### src/rtl/ssd_scan_ctrl.sv
`default_nettype none
//------------------------------------------------------------------------------
// Module   : ssd_scan_ctrl
// Purpose  : Seven-segment scan controller with inter-digit blanking, leading-
//            zero suppression and frame-aligned load/ready word updates.
// Revision : 1.0 - initial release
//------------------------------------------------------------------------------
module ssd_scan_ctrl #(
  parameter int NUM_DIGITS = 4,
  parameter int DIV        = 50000,
  parameter int BLANK_CYC  = 16,
  localparam int IW        = (NUM_DIGITS > 1) ? $clog2(NUM_DIGITS) : 1,
  localparam int MAXC      = (DIV > BLANK_CYC) ? DIV : BLANK_CYC,
  localparam int CW        = (MAXC > 1) ? $clog2(MAXC) : 1
) (
  input  logic                    clk,
  input  logic                    rst,
  input  logic [4*NUM_DIGITS-1:0] val_in,
  input  logic                    load,
  output logic                    ready,
  input  logic                    lz_en,
  output logic [3:0]              digit_val,
  output logic                    seg_blank,
  output logic [NUM_DIGITS-1:0]   an,
  output logic [IW-1:0]           digit_idx
);

  typedef enum logic [0:0] {
    ST_BLANK = 1'b0,
    ST_SHOW  = 1'b1
  } state_t;

  localparam logic [CW-1:0] BLANK_LAST = CW'(BLANK_CYC - 1);
  localparam logic [CW-1:0] DIV_LAST   = CW'(DIV - 1);
  localparam logic [IW-1:0] IDX_LAST   = IW'(NUM_DIGITS - 1);

  state_t                  state, state_nxt;
  logic [IW-1:0]           idx, idx_nxt;
  logic [CW-1:0]           cnt, cnt_nxt;
  logic [4*NUM_DIGITS-1:0] shadow, shadow_nxt, pending;
  logic                    pending_valid;
  logic                    commit;
  logic [3:0]              nibble;
  logic                    upper_zero;
  logic                    lz_hit;

  always_comb begin
    state_nxt = state;
    idx_nxt   = idx;
    cnt_nxt   = cnt + 1'b1;
    commit    = 1'b0;
    case (state)
      ST_BLANK: begin
        if (cnt == BLANK_LAST) begin
          state_nxt = ST_SHOW;
          cnt_nxt   = '0;
        end
      end
      ST_SHOW: begin
        if (cnt == DIV_LAST) begin
          state_nxt = ST_BLANK;
          cnt_nxt   = '0;
          if (idx == IDX_LAST) begin
            idx_nxt = '0;
            commit  = pending_valid;
          end else begin
            idx_nxt = idx + 1'b1;
          end
        end
      end
      default: begin
        state_nxt = ST_BLANK;
        cnt_nxt   = '0;
      end
    endcase
  end

  // Outputs are registered from the post-edge state, so decode against next values.
  always_comb begin
    shadow_nxt = commit ? pending : shadow;
    nibble     = shadow_nxt[4*idx_nxt +: 4];
    upper_zero = 1'b1;
    lz_hit     = 1'b0;
    for (int k = NUM_DIGITS - 1; k >= 1; k--) begin
      upper_zero = upper_zero & (shadow_nxt[4*k +: 4] == 4'd0);
      if (idx_nxt == IW'(k)) begin
        lz_hit = upper_zero;
      end
    end
    lz_hit = lz_hit & lz_en;
  end

  always_ff @(posedge clk) begin
    if (rst) begin
      state         <= ST_BLANK;
      idx           <= '0;
      cnt           <= '0;
      shadow        <= '0;
      pending       <= '0;
      pending_valid <= 1'b0;
      ready         <= 1'b1;
      an            <= '1;
      seg_blank     <= 1'b1;
      digit_val     <= 4'd0;
    end else begin
      state <= state_nxt;
      idx   <= idx_nxt;
      cnt   <= cnt_nxt;
      if (commit) begin
        shadow        <= pending;
        pending_valid <= 1'b0;
        ready         <= 1'b1;
      end else if (load && ready) begin
        pending       <= val_in;
        pending_valid <= 1'b1;
        ready         <= 1'b0;
      end
      if (state_nxt == ST_SHOW) begin
        digit_val <= nibble;
        if (lz_hit) begin
          an        <= '1;
          seg_blank <= 1'b1;
        end else begin
          an        <= ~(NUM_DIGITS'(1) << idx_nxt);
          seg_blank <= 1'b0;
        end
      end else begin
        an        <= '1;
        seg_blank <= 1'b1;
      end
    end
  end

  assign digit_idx = idx;

endmodule
`default_nettype wire
### config.mk
export PLATFORM = ihp-sg13g2
export DESIGN_NAME = ssd_scan_ctrl
export DESIGN_NICKNAME = d
export VERILOG_FILES = /design/src/rtl/ssd_scan_ctrl.sv
export SDC_FILE = /design/constraint.sdc
export NUM_CORES = 1
export LEC_CHECK = 0
export BUFFER_PORTS_ARGS = -buffer_cell sg13g2_buf_2
export CAP_MARGIN = 20
export CORE_ASPECT_RATIO = 0.5
export CORE_MARGIN = 20
export CORE_UTILIZATION = 55
export CTS_BUF_LIST = sg13g2_buf_8
export DETAILED_ROUTE_END_ITERATION = 12
export PLACE_DENSITY = 0.79
export SLEW_MARGIN = 20
export SYNTH_ARGS = -nofsm -noshare
export SYNTH_HDL_FRONTEND = slang
export SYNTH_SLANG_ARGS = --single-unit
### constraint.sdc
create_clock -name clk -period 1.4 [get_ports clk]
set_input_delay 0.21 -clock clk [delete_from_list [all_inputs] [get_ports clk]]
set_output_delay 0.21 -clock clk [all_outputs]
set_load 0.03 [all_outputs]
=== After elaboration in Yosys (flattened, before gate mapping) ===
Index checks and enable logic that the tools add are counted.

* Mux-type cells: 17
* Add/sub/neg operators: 2
* Bitwise logic cells: 7
* Shift-type cells: 2
* Multipliers: 0
* Equality and inequality tests: 6
* Reduce and logical (&&, ||, !) cells: 8
* $lt $le $gt $ge: 0
* Div/mod/pow operators: 0

{| class="wikitable"
|+ Operators with widths
! operator !! number
|-
| $mux 16 || 3
|-
| $pmux 16 s2 || 1
|-
| $add 16x1->16 const B || 1
|-
| $eq 16x16->1 const B || 1
|-
| $eq 16x4->1 const B || 1
|-
| $shiftx 16x5->4 || 1
|-
| $logic_not 4->1 || 3
|-
| $mux 1 || 9
|-
| $eq 2x2->1 const B || 3
|-
| $mux 2 || 3
|-
| $not 4->4 || 1
|-
| $reduce_or 2->1 || 2
|-
| $shl 1x2->4 const A || 1
|-
| $and 1x1->1 || 3
|-
| $not 1->1 || 3
|-
| $reduce_or 3->1 || 1
|-
| $add 2x1->2 const B || 1
|-
| $eq 2x1->1 const B || 1
|-
| $pmux 1 s2 || 1
|-
| $reduce_and 2->1 || 1
|-
| $logic_and 1x1->1 || 1
|}

* Bits in writable memories: 0
* Memory bits (read-only): 0
* Latch bits: 0
* Register bits: 62
* Memories kept: 0

=== Depth between registers and ports, before layout ===
Gate-level depths: netlist of run 1.

* Depth in word-level cells: 11
* Gate-level depth with buffers: 10
* Gate-level depth less buffers: 6

=== Least setup slack after synthesis of run 1 ===
Ideal clock, no wire load.

* Kind: reg2reg
* From: register idx[1] (netlist: digit_idx[1])
* To: register pending[6]
* Setup slack: 0.006 ns
* Required time: 1.274 ns
* Period minus slack after synthesis: 1.394 ns
* Arrival time: 1.268 ns
* Cell stages (with the launch flop): 11
* Path through: dfrbpq_1 > buf_1 > and3_1 > nand3_1 > or2_1 > buf_4 > nand3_1 > buf_8 > buf_16 > nand2_2 > a21oi_2

* Word-level cells in the longest chain between the ends: 6

{| class="wikitable"
|+ Ends and longest elaborated chain
! item !! RTL line !! text
|-
| from (decl) || 38 || <nowiki>logic [IW-1:0] idx, idx_nxt;</nowiki>
|-
| from (signal assigned) || 107 || <nowiki>idx <= idx_nxt;</nowiki>
|-
| $eq 2x2->1 || 63 || <nowiki>if (idx == IDX_LAST) begin</nowiki>
|-
| $mux 1 || 63 ||
|-
| $mux 1 || 60 || <nowiki>if (cnt == DIV_LAST) begin</nowiki>
|-
| $mux 1 || 52 || <nowiki>case (state)</nowiki>
|-
| $not 1->1 (no line) || n/a ||
|-
| $reduce_and 2->1 (no line) || n/a ||
|-
| to (signal assigned) || 114 || <nowiki>pending <= val_in;</nowiki>
|-
| to (decl) || 40 || <nowiki>logic [4*NUM_DIGITS-1:0] shadow, shadow_nxt, pending;</nowiki>
|}

No other way between the ends.
A chain may end at the register's enable or synchronous reset.

=== Worst setup path after layout of run 1 ===
* From: register cnt[13]
* To: register digit_val[0]

* Word-level cells in the longest chain between the ends: 5
* Elaborated cells on any way between the ends: 11

{| class="wikitable"
|+ Ends and longest elaborated chain
! item !! RTL line !! text
|-
| from (decl) || 39 || <nowiki>logic [CW-1:0] cnt, cnt_nxt;</nowiki>
|-
| from (signal assigned) || 108 || <nowiki>cnt <= cnt_nxt;</nowiki>
|-
| $eq 16x16->1 || 60 ||
|-
| $mux 1 || 60 ||
|-
| $mux 1 || 52 ||
|-
| $mux 16 || n/a ||
|-
| $shiftx 16x5->4 || 81 || <nowiki>nibble = shadow_nxt[4*idx_nxt +: 4];</nowiki>
|-
| to (signal assigned) || 119 || <nowiki>digit_val <= nibble;</nowiki>
|-
| to (decl) || 22 || <nowiki>output logic [3:0] digit_val,</nowiki>
|}

Parallel ways exist; a longest one is shown, timed or not.

==> results of run 1 <==
area by class of cell:
cell class / count / area share (%)
flip-flops and latches: 62 / 41.5
repair buffers: 86 / 10.0
multi-input cells: 263 / 36.0
clock inverters: 2 / 0.148
inverters: 11 / 0.815
tie cells: 62 / 6.13
clock buffers: 17 / 5.46
kinds of logic (layout without fill, tap and decap cells):
logic type             Yosys count  in the layout  share of synthesized area [%]
AO/OA/AOI/OAI                   63             63                           10.7
AND/OR/NAND/NOR                179            179                           27.3
multiplexers                     6              6                           1.82
flip-flops                      62             62                           50.8
buffers and inverters           31            116                           5.59
other                            1             62                          0.121
XOR/XNOR                        15             15                           3.64
cell usage in the layout (no fill, tap or decap), drive strengths merged:
cell,synthesis,layout
a21o,2,2
inv,11,13
nor2b,1,1
and4,1,1
a22oi,5,5
nor4,14,14
or3,2,2
nand2b,4,4
or2,3,3
nor3,11,11
and3,3,3
mux2,6,6
nand3,12,12
nand3b,1,1
a21oi,38,38
xor2,8,8
xnor2,7,7
and2,9,9
o21ai,18,18
nand4,7,7
tiehi,1,62
nand2,76,76
or4,3,3
dfrbpq,62,62
buf,20,103
nor2,32,32
through the flow:
stage | worst slack (ns) | total power [mW] | hold WS [ns] | setup TNS, ns | util (%)
after floorplan | 0.00635 | 2.56 | 0.278 | 0 | -
after global placement | 0.0499 | 2.59 | 0.289 | 0 | 67.8
after detailed placement | -0.0235 | 2.60 | 0.296 | -0.131 | 67.8
after CTS | 0.00191 | 4.00 | 0.139 | 0 | 72.1
after global routing | -0.0424 | 4.10 | 0.121 | -0.173 | 73.5
final | 0.0629 | 3.98 | 0.148 | 0 | 73.5
where the power goes:
part           internal, mW  switching, mW
registers              2.42         0.0198
logic                0.0531         0.0947
clock network         0.885          0.510
total                  3.36          0.624
sequential cells by signal, indices dropped and copies added, names as in the netlist:
signal / flops
an: 4
cnt: 16
digit_idx: 2
digit_val: 4
pending: 16
pending_valid: 1
ready: 1
seg_blank: 1
shadow: 16
state: 1
worst max-delay path, stage by stage (launching register included):
cell,delay (ns)
dfrbpq_2,0.19
nor4_2,0.22
buf_2,0.15
and2_2,0.12
nand3_1,0.09
buf_4,0.12
nor4_1,0.17
nor3_1,0.09
a21oi_1,0.07
routing by layer:
layer	up-vias	GRT usage [%]	share of wire, %
Metal3	90	11.9	44
Metal4	2	0.155	3.9
Metal2	1273	19.5	52
Metal1	1494	-	-
Metal5	-	0	0.15
repair_timing:
action                                  in CTS  in global routing
pin swaps                                    2                 10
gates resized for setup                      2                 19
hold buffers                                 0                  0
endpoints found under the setup margin      15                 38
setup buffers                                2                  9
path summary, 6_finish.rpt:
kind / end / slack (ns) / depth (start not counted)
setup / recovery: digit_val[0] / 0.06 / 8
setup reg to reg: digit_val[0] / 0.06 / 8
hold / removal: pending[8] / 0.15 / 3
hold reg to reg: pending[4] / 0.30 / 2
==> run_results.csv, run 1 <==
group,metric,value,unit
layout,final_nets,523,
floorplanning,initial_core_util,59.8,%
placed_design,hpwl,8800,µm
detailed_routing,totalWireLength,11400,µm
layout,fin_area,7340,µm²
synth,ys_ff_latch,62,
cts,htreeDepth,4,
power_and_ir_drop,power.density,542,nW/µm²
synth,synth-main-ff-cell,"dfrbpq_1",
synth,yosysMostFrequentCell,"dfrbpq_1",
floorplanning,die_w,187,µm
critical_path,worst_setup_path_end_kind,"flip-flop",
placed_design,io_buffers,31,
detailed_routing,metal4_length,450,µm
run_status,status,"finished with violations",
synth,synth_common_cells,"dfrbpq_1, nand2_1, nor2_1",
synth,syn-cell-area,5980,µm²
cts,cts_tree,"built",
power_and_ir_drop,vdd_ir_drop_max,12.7,mV
floorplanning,die_h,114,µm
global_routing,grtUsageTotal,7.61,%
critical_path,reg2reg_from,"cnt[13]",
floorplanning,coreArea,9990,µm²
sta,slew_headroom,86.6,%
synth,yosysTopAreaCell,"dfrbpq_1",
cts,cts.sinks,62,
synth,ys_seq_area_share,50.8,%
sta,period_needed,1.34,ns
detailed_routing,drt_iter0_markers,160,
floorplanning,rows,18,
global_routing,grt_pass1_vias,2927,
sta,fin_crit_sh,95.5,%
cts,clockBufferDepth,2,
detailed_routing,wl_metal3,4990,µm
detailed_routing,vias,2859,
sta,rsz0062_at_grt,"yes",
global_routing,grt_pass1_wl,18300,µm
critical_path,cp.arrival,1.44,ns
flow_run,cap_violations,0,
global_routing,grt_max_degree,17,
cts,root_buffer,"buf_8",
critical_path,required,1.50,ns
detailed_routing,ant_nets,0,
synth,yosys_warnings,1,
cts,cts_inserted_buffers,17,
detailed_routing,via_per_inst,5.68,
cts,cts.reportedPaths.clkPinSlew,0.03,ns
synth,synth_cell_types,35,
layout,multi_input_area,2640,µm²
cts,clkLatencyLatePin,0.23,ns
layout,fillCellCount,458,
worst_hold_path,min_from,"val_in[8]",
sta,hold_viol,0,
critical_path,startpoint_type,"flip-flop",
sta,fin_skew,0.00750,ns
detailed_routing,drcViolationCount,0,
sta,final_max_slew_viol_count,0,
synth,postSynthCellCount,357,
floorplanning,die_area,21300,µm²
run_status,violations,"max-fanout violations",
layout,area_growth,22.9,%
layout,instances_no_fill,503,
placed_design,dp_cells,473,
detailed_routing,wire_per_inst,22.7,µm
layout,antenna_cells,0,
detailed_routing,metal2Wirelength,5940,µm
global_routing,grt_overflow,0,
worst_hold_path,hp-class,"in2reg",
synth,synth.top_cell.area_share,50.8,%
power_and_ir_drop,leakage,206,nW
critical_path,cp_max_fo,8,
layout,drive_gt1_share,21.5,%
critical_path,cp-startpoint,"cnt[13]",
floorplanning,tapcell.inserted,0,
sta,setup_violations,0,
floorplanning,ioPinCount,32,
synth,avgSynthCellArea,16.7,µm²
placed_design,placed_cell_area,6770,µm²
global_routing,grt_antenna_before_repair,0,
placed_design,gp_congestion,0.541,
synth,synthTopCellsByArea,"dfrbpq_1, nand2_1, a21oi_1, nand2_2, nor2_1",
sta,drv_fanout,1,
layout,seq_area,3040,µm²
sta,worstMarginPinSlew,0.336,ns
detailed_routing,dr.pass1.iters,4,
critical_path,path_class,"reg2reg",
sta,max_clock_freq,0.748,GHz
No activity file was read; power rests on OpenSTA's default activity.
==> run 2, diff against run 1 <==
==> constraint.sdc (replaced) <==
create_clock -name clk -period 1.4 [get_ports clk]
set_input_delay 0.28 -clock clk [delete_from_list [all_inputs] [get_ports clk]]
set_output_delay 0.28 -clock clk [all_outputs]
set_load 0.03 [all_outputs]
==> run 2 against run 1 <==
  * The run still ends with max-fanout violations unresolved
  * Fmax decreased by 2.4%
  * Largest power group unchanged
  * Non-clock buffer count rose by 1
  * Global-route usage fell by 0.20 points
  * Largest cell class unchanged
  * Count of clock-buffer cells in the layout stayed put
  * Setup slack worse by 0.032 ns
==> run_results.csv, run 2 (synthesis results as in run 1) <==
group,metric,value,unit
global_routing,grt_pass1_wl,18000,µm
sta,fin_skew,0.00341,ns
critical_path,required,1.50,ns
floorplanning,die_w,187,µm
global_routing,grt_overflow,0,
placed_design,dp_slack,-0.0253,ns
floorplanning,ioPinCount,32,
sta,rsz0062_at_grt,"yes",
power_and_ir_drop,p_clk_share,34.7,%
placed_design,gp_congestion,0.541,
floorplanning,tapcell.inserted,0,
detailed_routing,drcViolationCount,0,
run_status,status,"finished with violations",
layout,instances_no_fill,504,
layout,seq_area,3040,µm²
floorplanning,initial_core_util,59.8,%
placed_design,placed_cell_area,6770,µm²
global_routing,grt_pass1_vias,2917,
power_and_ir_drop,power.share.sequential,61.4,%
placed_design,io_buffers,31,
layout,drive_gt1_share,21.6,%
layout,multi_input_area,2650,µm²
cts,htreeDepth,4,
detailed_routing,via_per_inst,5.61,
sta,tns,0,ns
layout,layout_commonest_cell,"tiehi",
detailed_routing,wire_per_inst,22.6,µm
detailed_routing,metal2Wirelength,5910,µm
cts,root_buffer,"buf_8",
critical_path,reg2reg_from,"cnt[12]",
sta,hold_viol,0,
run_status,violations,"max-fanout violations",
power_and_ir_drop,vdd_ir_drop_max,7.72,mV
floorplanning,die_h,114,µm
power_and_ir_drop,switching_power,609,µW
sta,setup_ws,0.0306,ns
sta,final_max_slew_viol_count,0,
detailed_routing,totalWireLength,11400,µm
cts,cts.sinks,62,
layout,utilization,73.9,%
power_and_ir_drop,combPwrFrac,3.8,%
global_routing,grt_max_degree,17,
sta,drv_fanout,1,
global_routing,grt_antenna_before_repair,0,
sta,slew_headroom,87.4,%
detailed_routing,metal4_length,480,µm
placed_design,hpwl,8760,µm
power_and_ir_drop,leakage,208,nW
floorplanning,die_area,21300,µm²
cts,cts.reportedPaths.clkPinSlew,0.03,ns
cts,clockBufferDepth,2,
sta,period_needed,1.37,ns
layout,fin_area,7390,µm²
sta,worstMarginPinSlew,0.316,ns
placed_design,dp_cells,473,
detailed_routing,dr.pass1.iters,4,
critical_path,cp_max_fo,8,
critical_path,worst_setup_path_end_kind,"flip-flop",
floorplanning,rows,18,
layout,antenna_cells,0,
critical_path,cp.arrival,1.47,ns
floorplanning,coreArea,9990,µm²
critical_path,cp-startpoint,"cnt[12]",
layout,final_cell_mix,"tiehi, dfrbpq_1, nand2_1, buf_1, buf_2",
detailed_routing,drt_iter0_markers,147,
cts,cts_tree,"built",
global_routing,grtUsageTotal,7.41,%
layout,fillCellCount,440,
power_and_ir_drop,power.total,3.97,mW
layout,final_nets,524,
flow_run,cap_violations,0,
detailed_routing,ant_nets,0,
layout,area_growth,23.6,%
sta,hold_ws,0.223,ns
sta,max_clock_freq,0.730,GHz
power_and_ir_drop,power.density,537,nW/µm²
layout,reg_top3,"cnt x16, pending x16, shadow x16",
sta,setup_violations,0,
detailed_routing,wl_metal3,5000,µm
cts,clkLatencyLatePin,0.22,ns
critical_path,startpoint_type,"flip-flop",
critical_path,path_class,"reg2reg",
power_and_ir_drop,power.internal,3.36,mW
worst_hold_path,hp-class,"in2reg",
detailed_routing,vias,2825,
sta,fin_crit_sh,97.8,%
worst_hold_path,min_from,"val_in[6]",
cts,cts_inserted_buffers,17,
power_and_ir_drop,switching_share,15.3,%
[run 2: cell types whose count changed in the layout (fill, tap and decap cells not counted), sizes merged]
cell and delta:
buf +1
[run 2: routing by layer]
| layer | GRT usage, % | part of all wire (%) | vias to the layer above |
|---|---|---|---|
| Metal3 | 11.9 | 44 | 79 |
| Metal5 | 0 | 0 | - |
| Metal1 | - | - | 1491 |
| Metal2 | 18.6 | 52 | 1255 |
| Metal4 | 0.110 | 4.2 | 0 |
[run 2: worst paths after layout]
| kind | depth (start not counted) | slack (ns) | to |
|---|---|---|---|
| worst min-delay path | 3 | 0.22 | pending[6] |
| worst min register to register | 2 | 0.30 | pending[4] |
| worst max register to register | 9 | 0.03 | seg_blank |
| worst max-delay path | 9 | 0.03 | seg_blank |
[run 2: critical path: stages (launching register included)]
cell	delay (ns)
dfrbpq_2	0.19
nor4_2	0.22
buf_2	0.14
and2_2	0.11
nand3_1	0.10
buf_4	0.13
buf_8	0.08
or3_1	0.15
nand3_1	0.06
o21ai_1	0.05
[run 2: what timing repair did]
| item | 4_1_cts | 5_1_grt |
|---|---|---|
| hold buffers | 0 | 0 |
| cloned | 0 | 0 |
| setup buffers | 1 | 11 |
| endpoints found under the setup margin | 9 | 32 |
| pin swaps | 3 | 11 |
| gates resized for setup | 1 | 21 |
| hold endpoints to repair | 0 | 0 |
[run 2: power by group through the flow]
stage	Sequential (mW)	Combinational [mW]	Clock, mW
6_report	2.44	0.153	1.38
2_1_floorplan	2.45	0.109	0
5_1_grt	2.44	0.168	1.47
3_3_place_gp	2.46	0.137	0
4_1_cts	2.44	0.142	1.40
3_5_place_dp	2.46	0.141	0
[run 2: cell type report]
type | instances | area share [%]
clock buffer | 17 | 5.43
inverter | 11 | 0.810
sequential | 62 | 41.2
multi-input combinational | 263 | 35.9
timing repair buffer | 87 | 10.4
clock inverter | 2 | 0.147
tie | 62 | 6.09
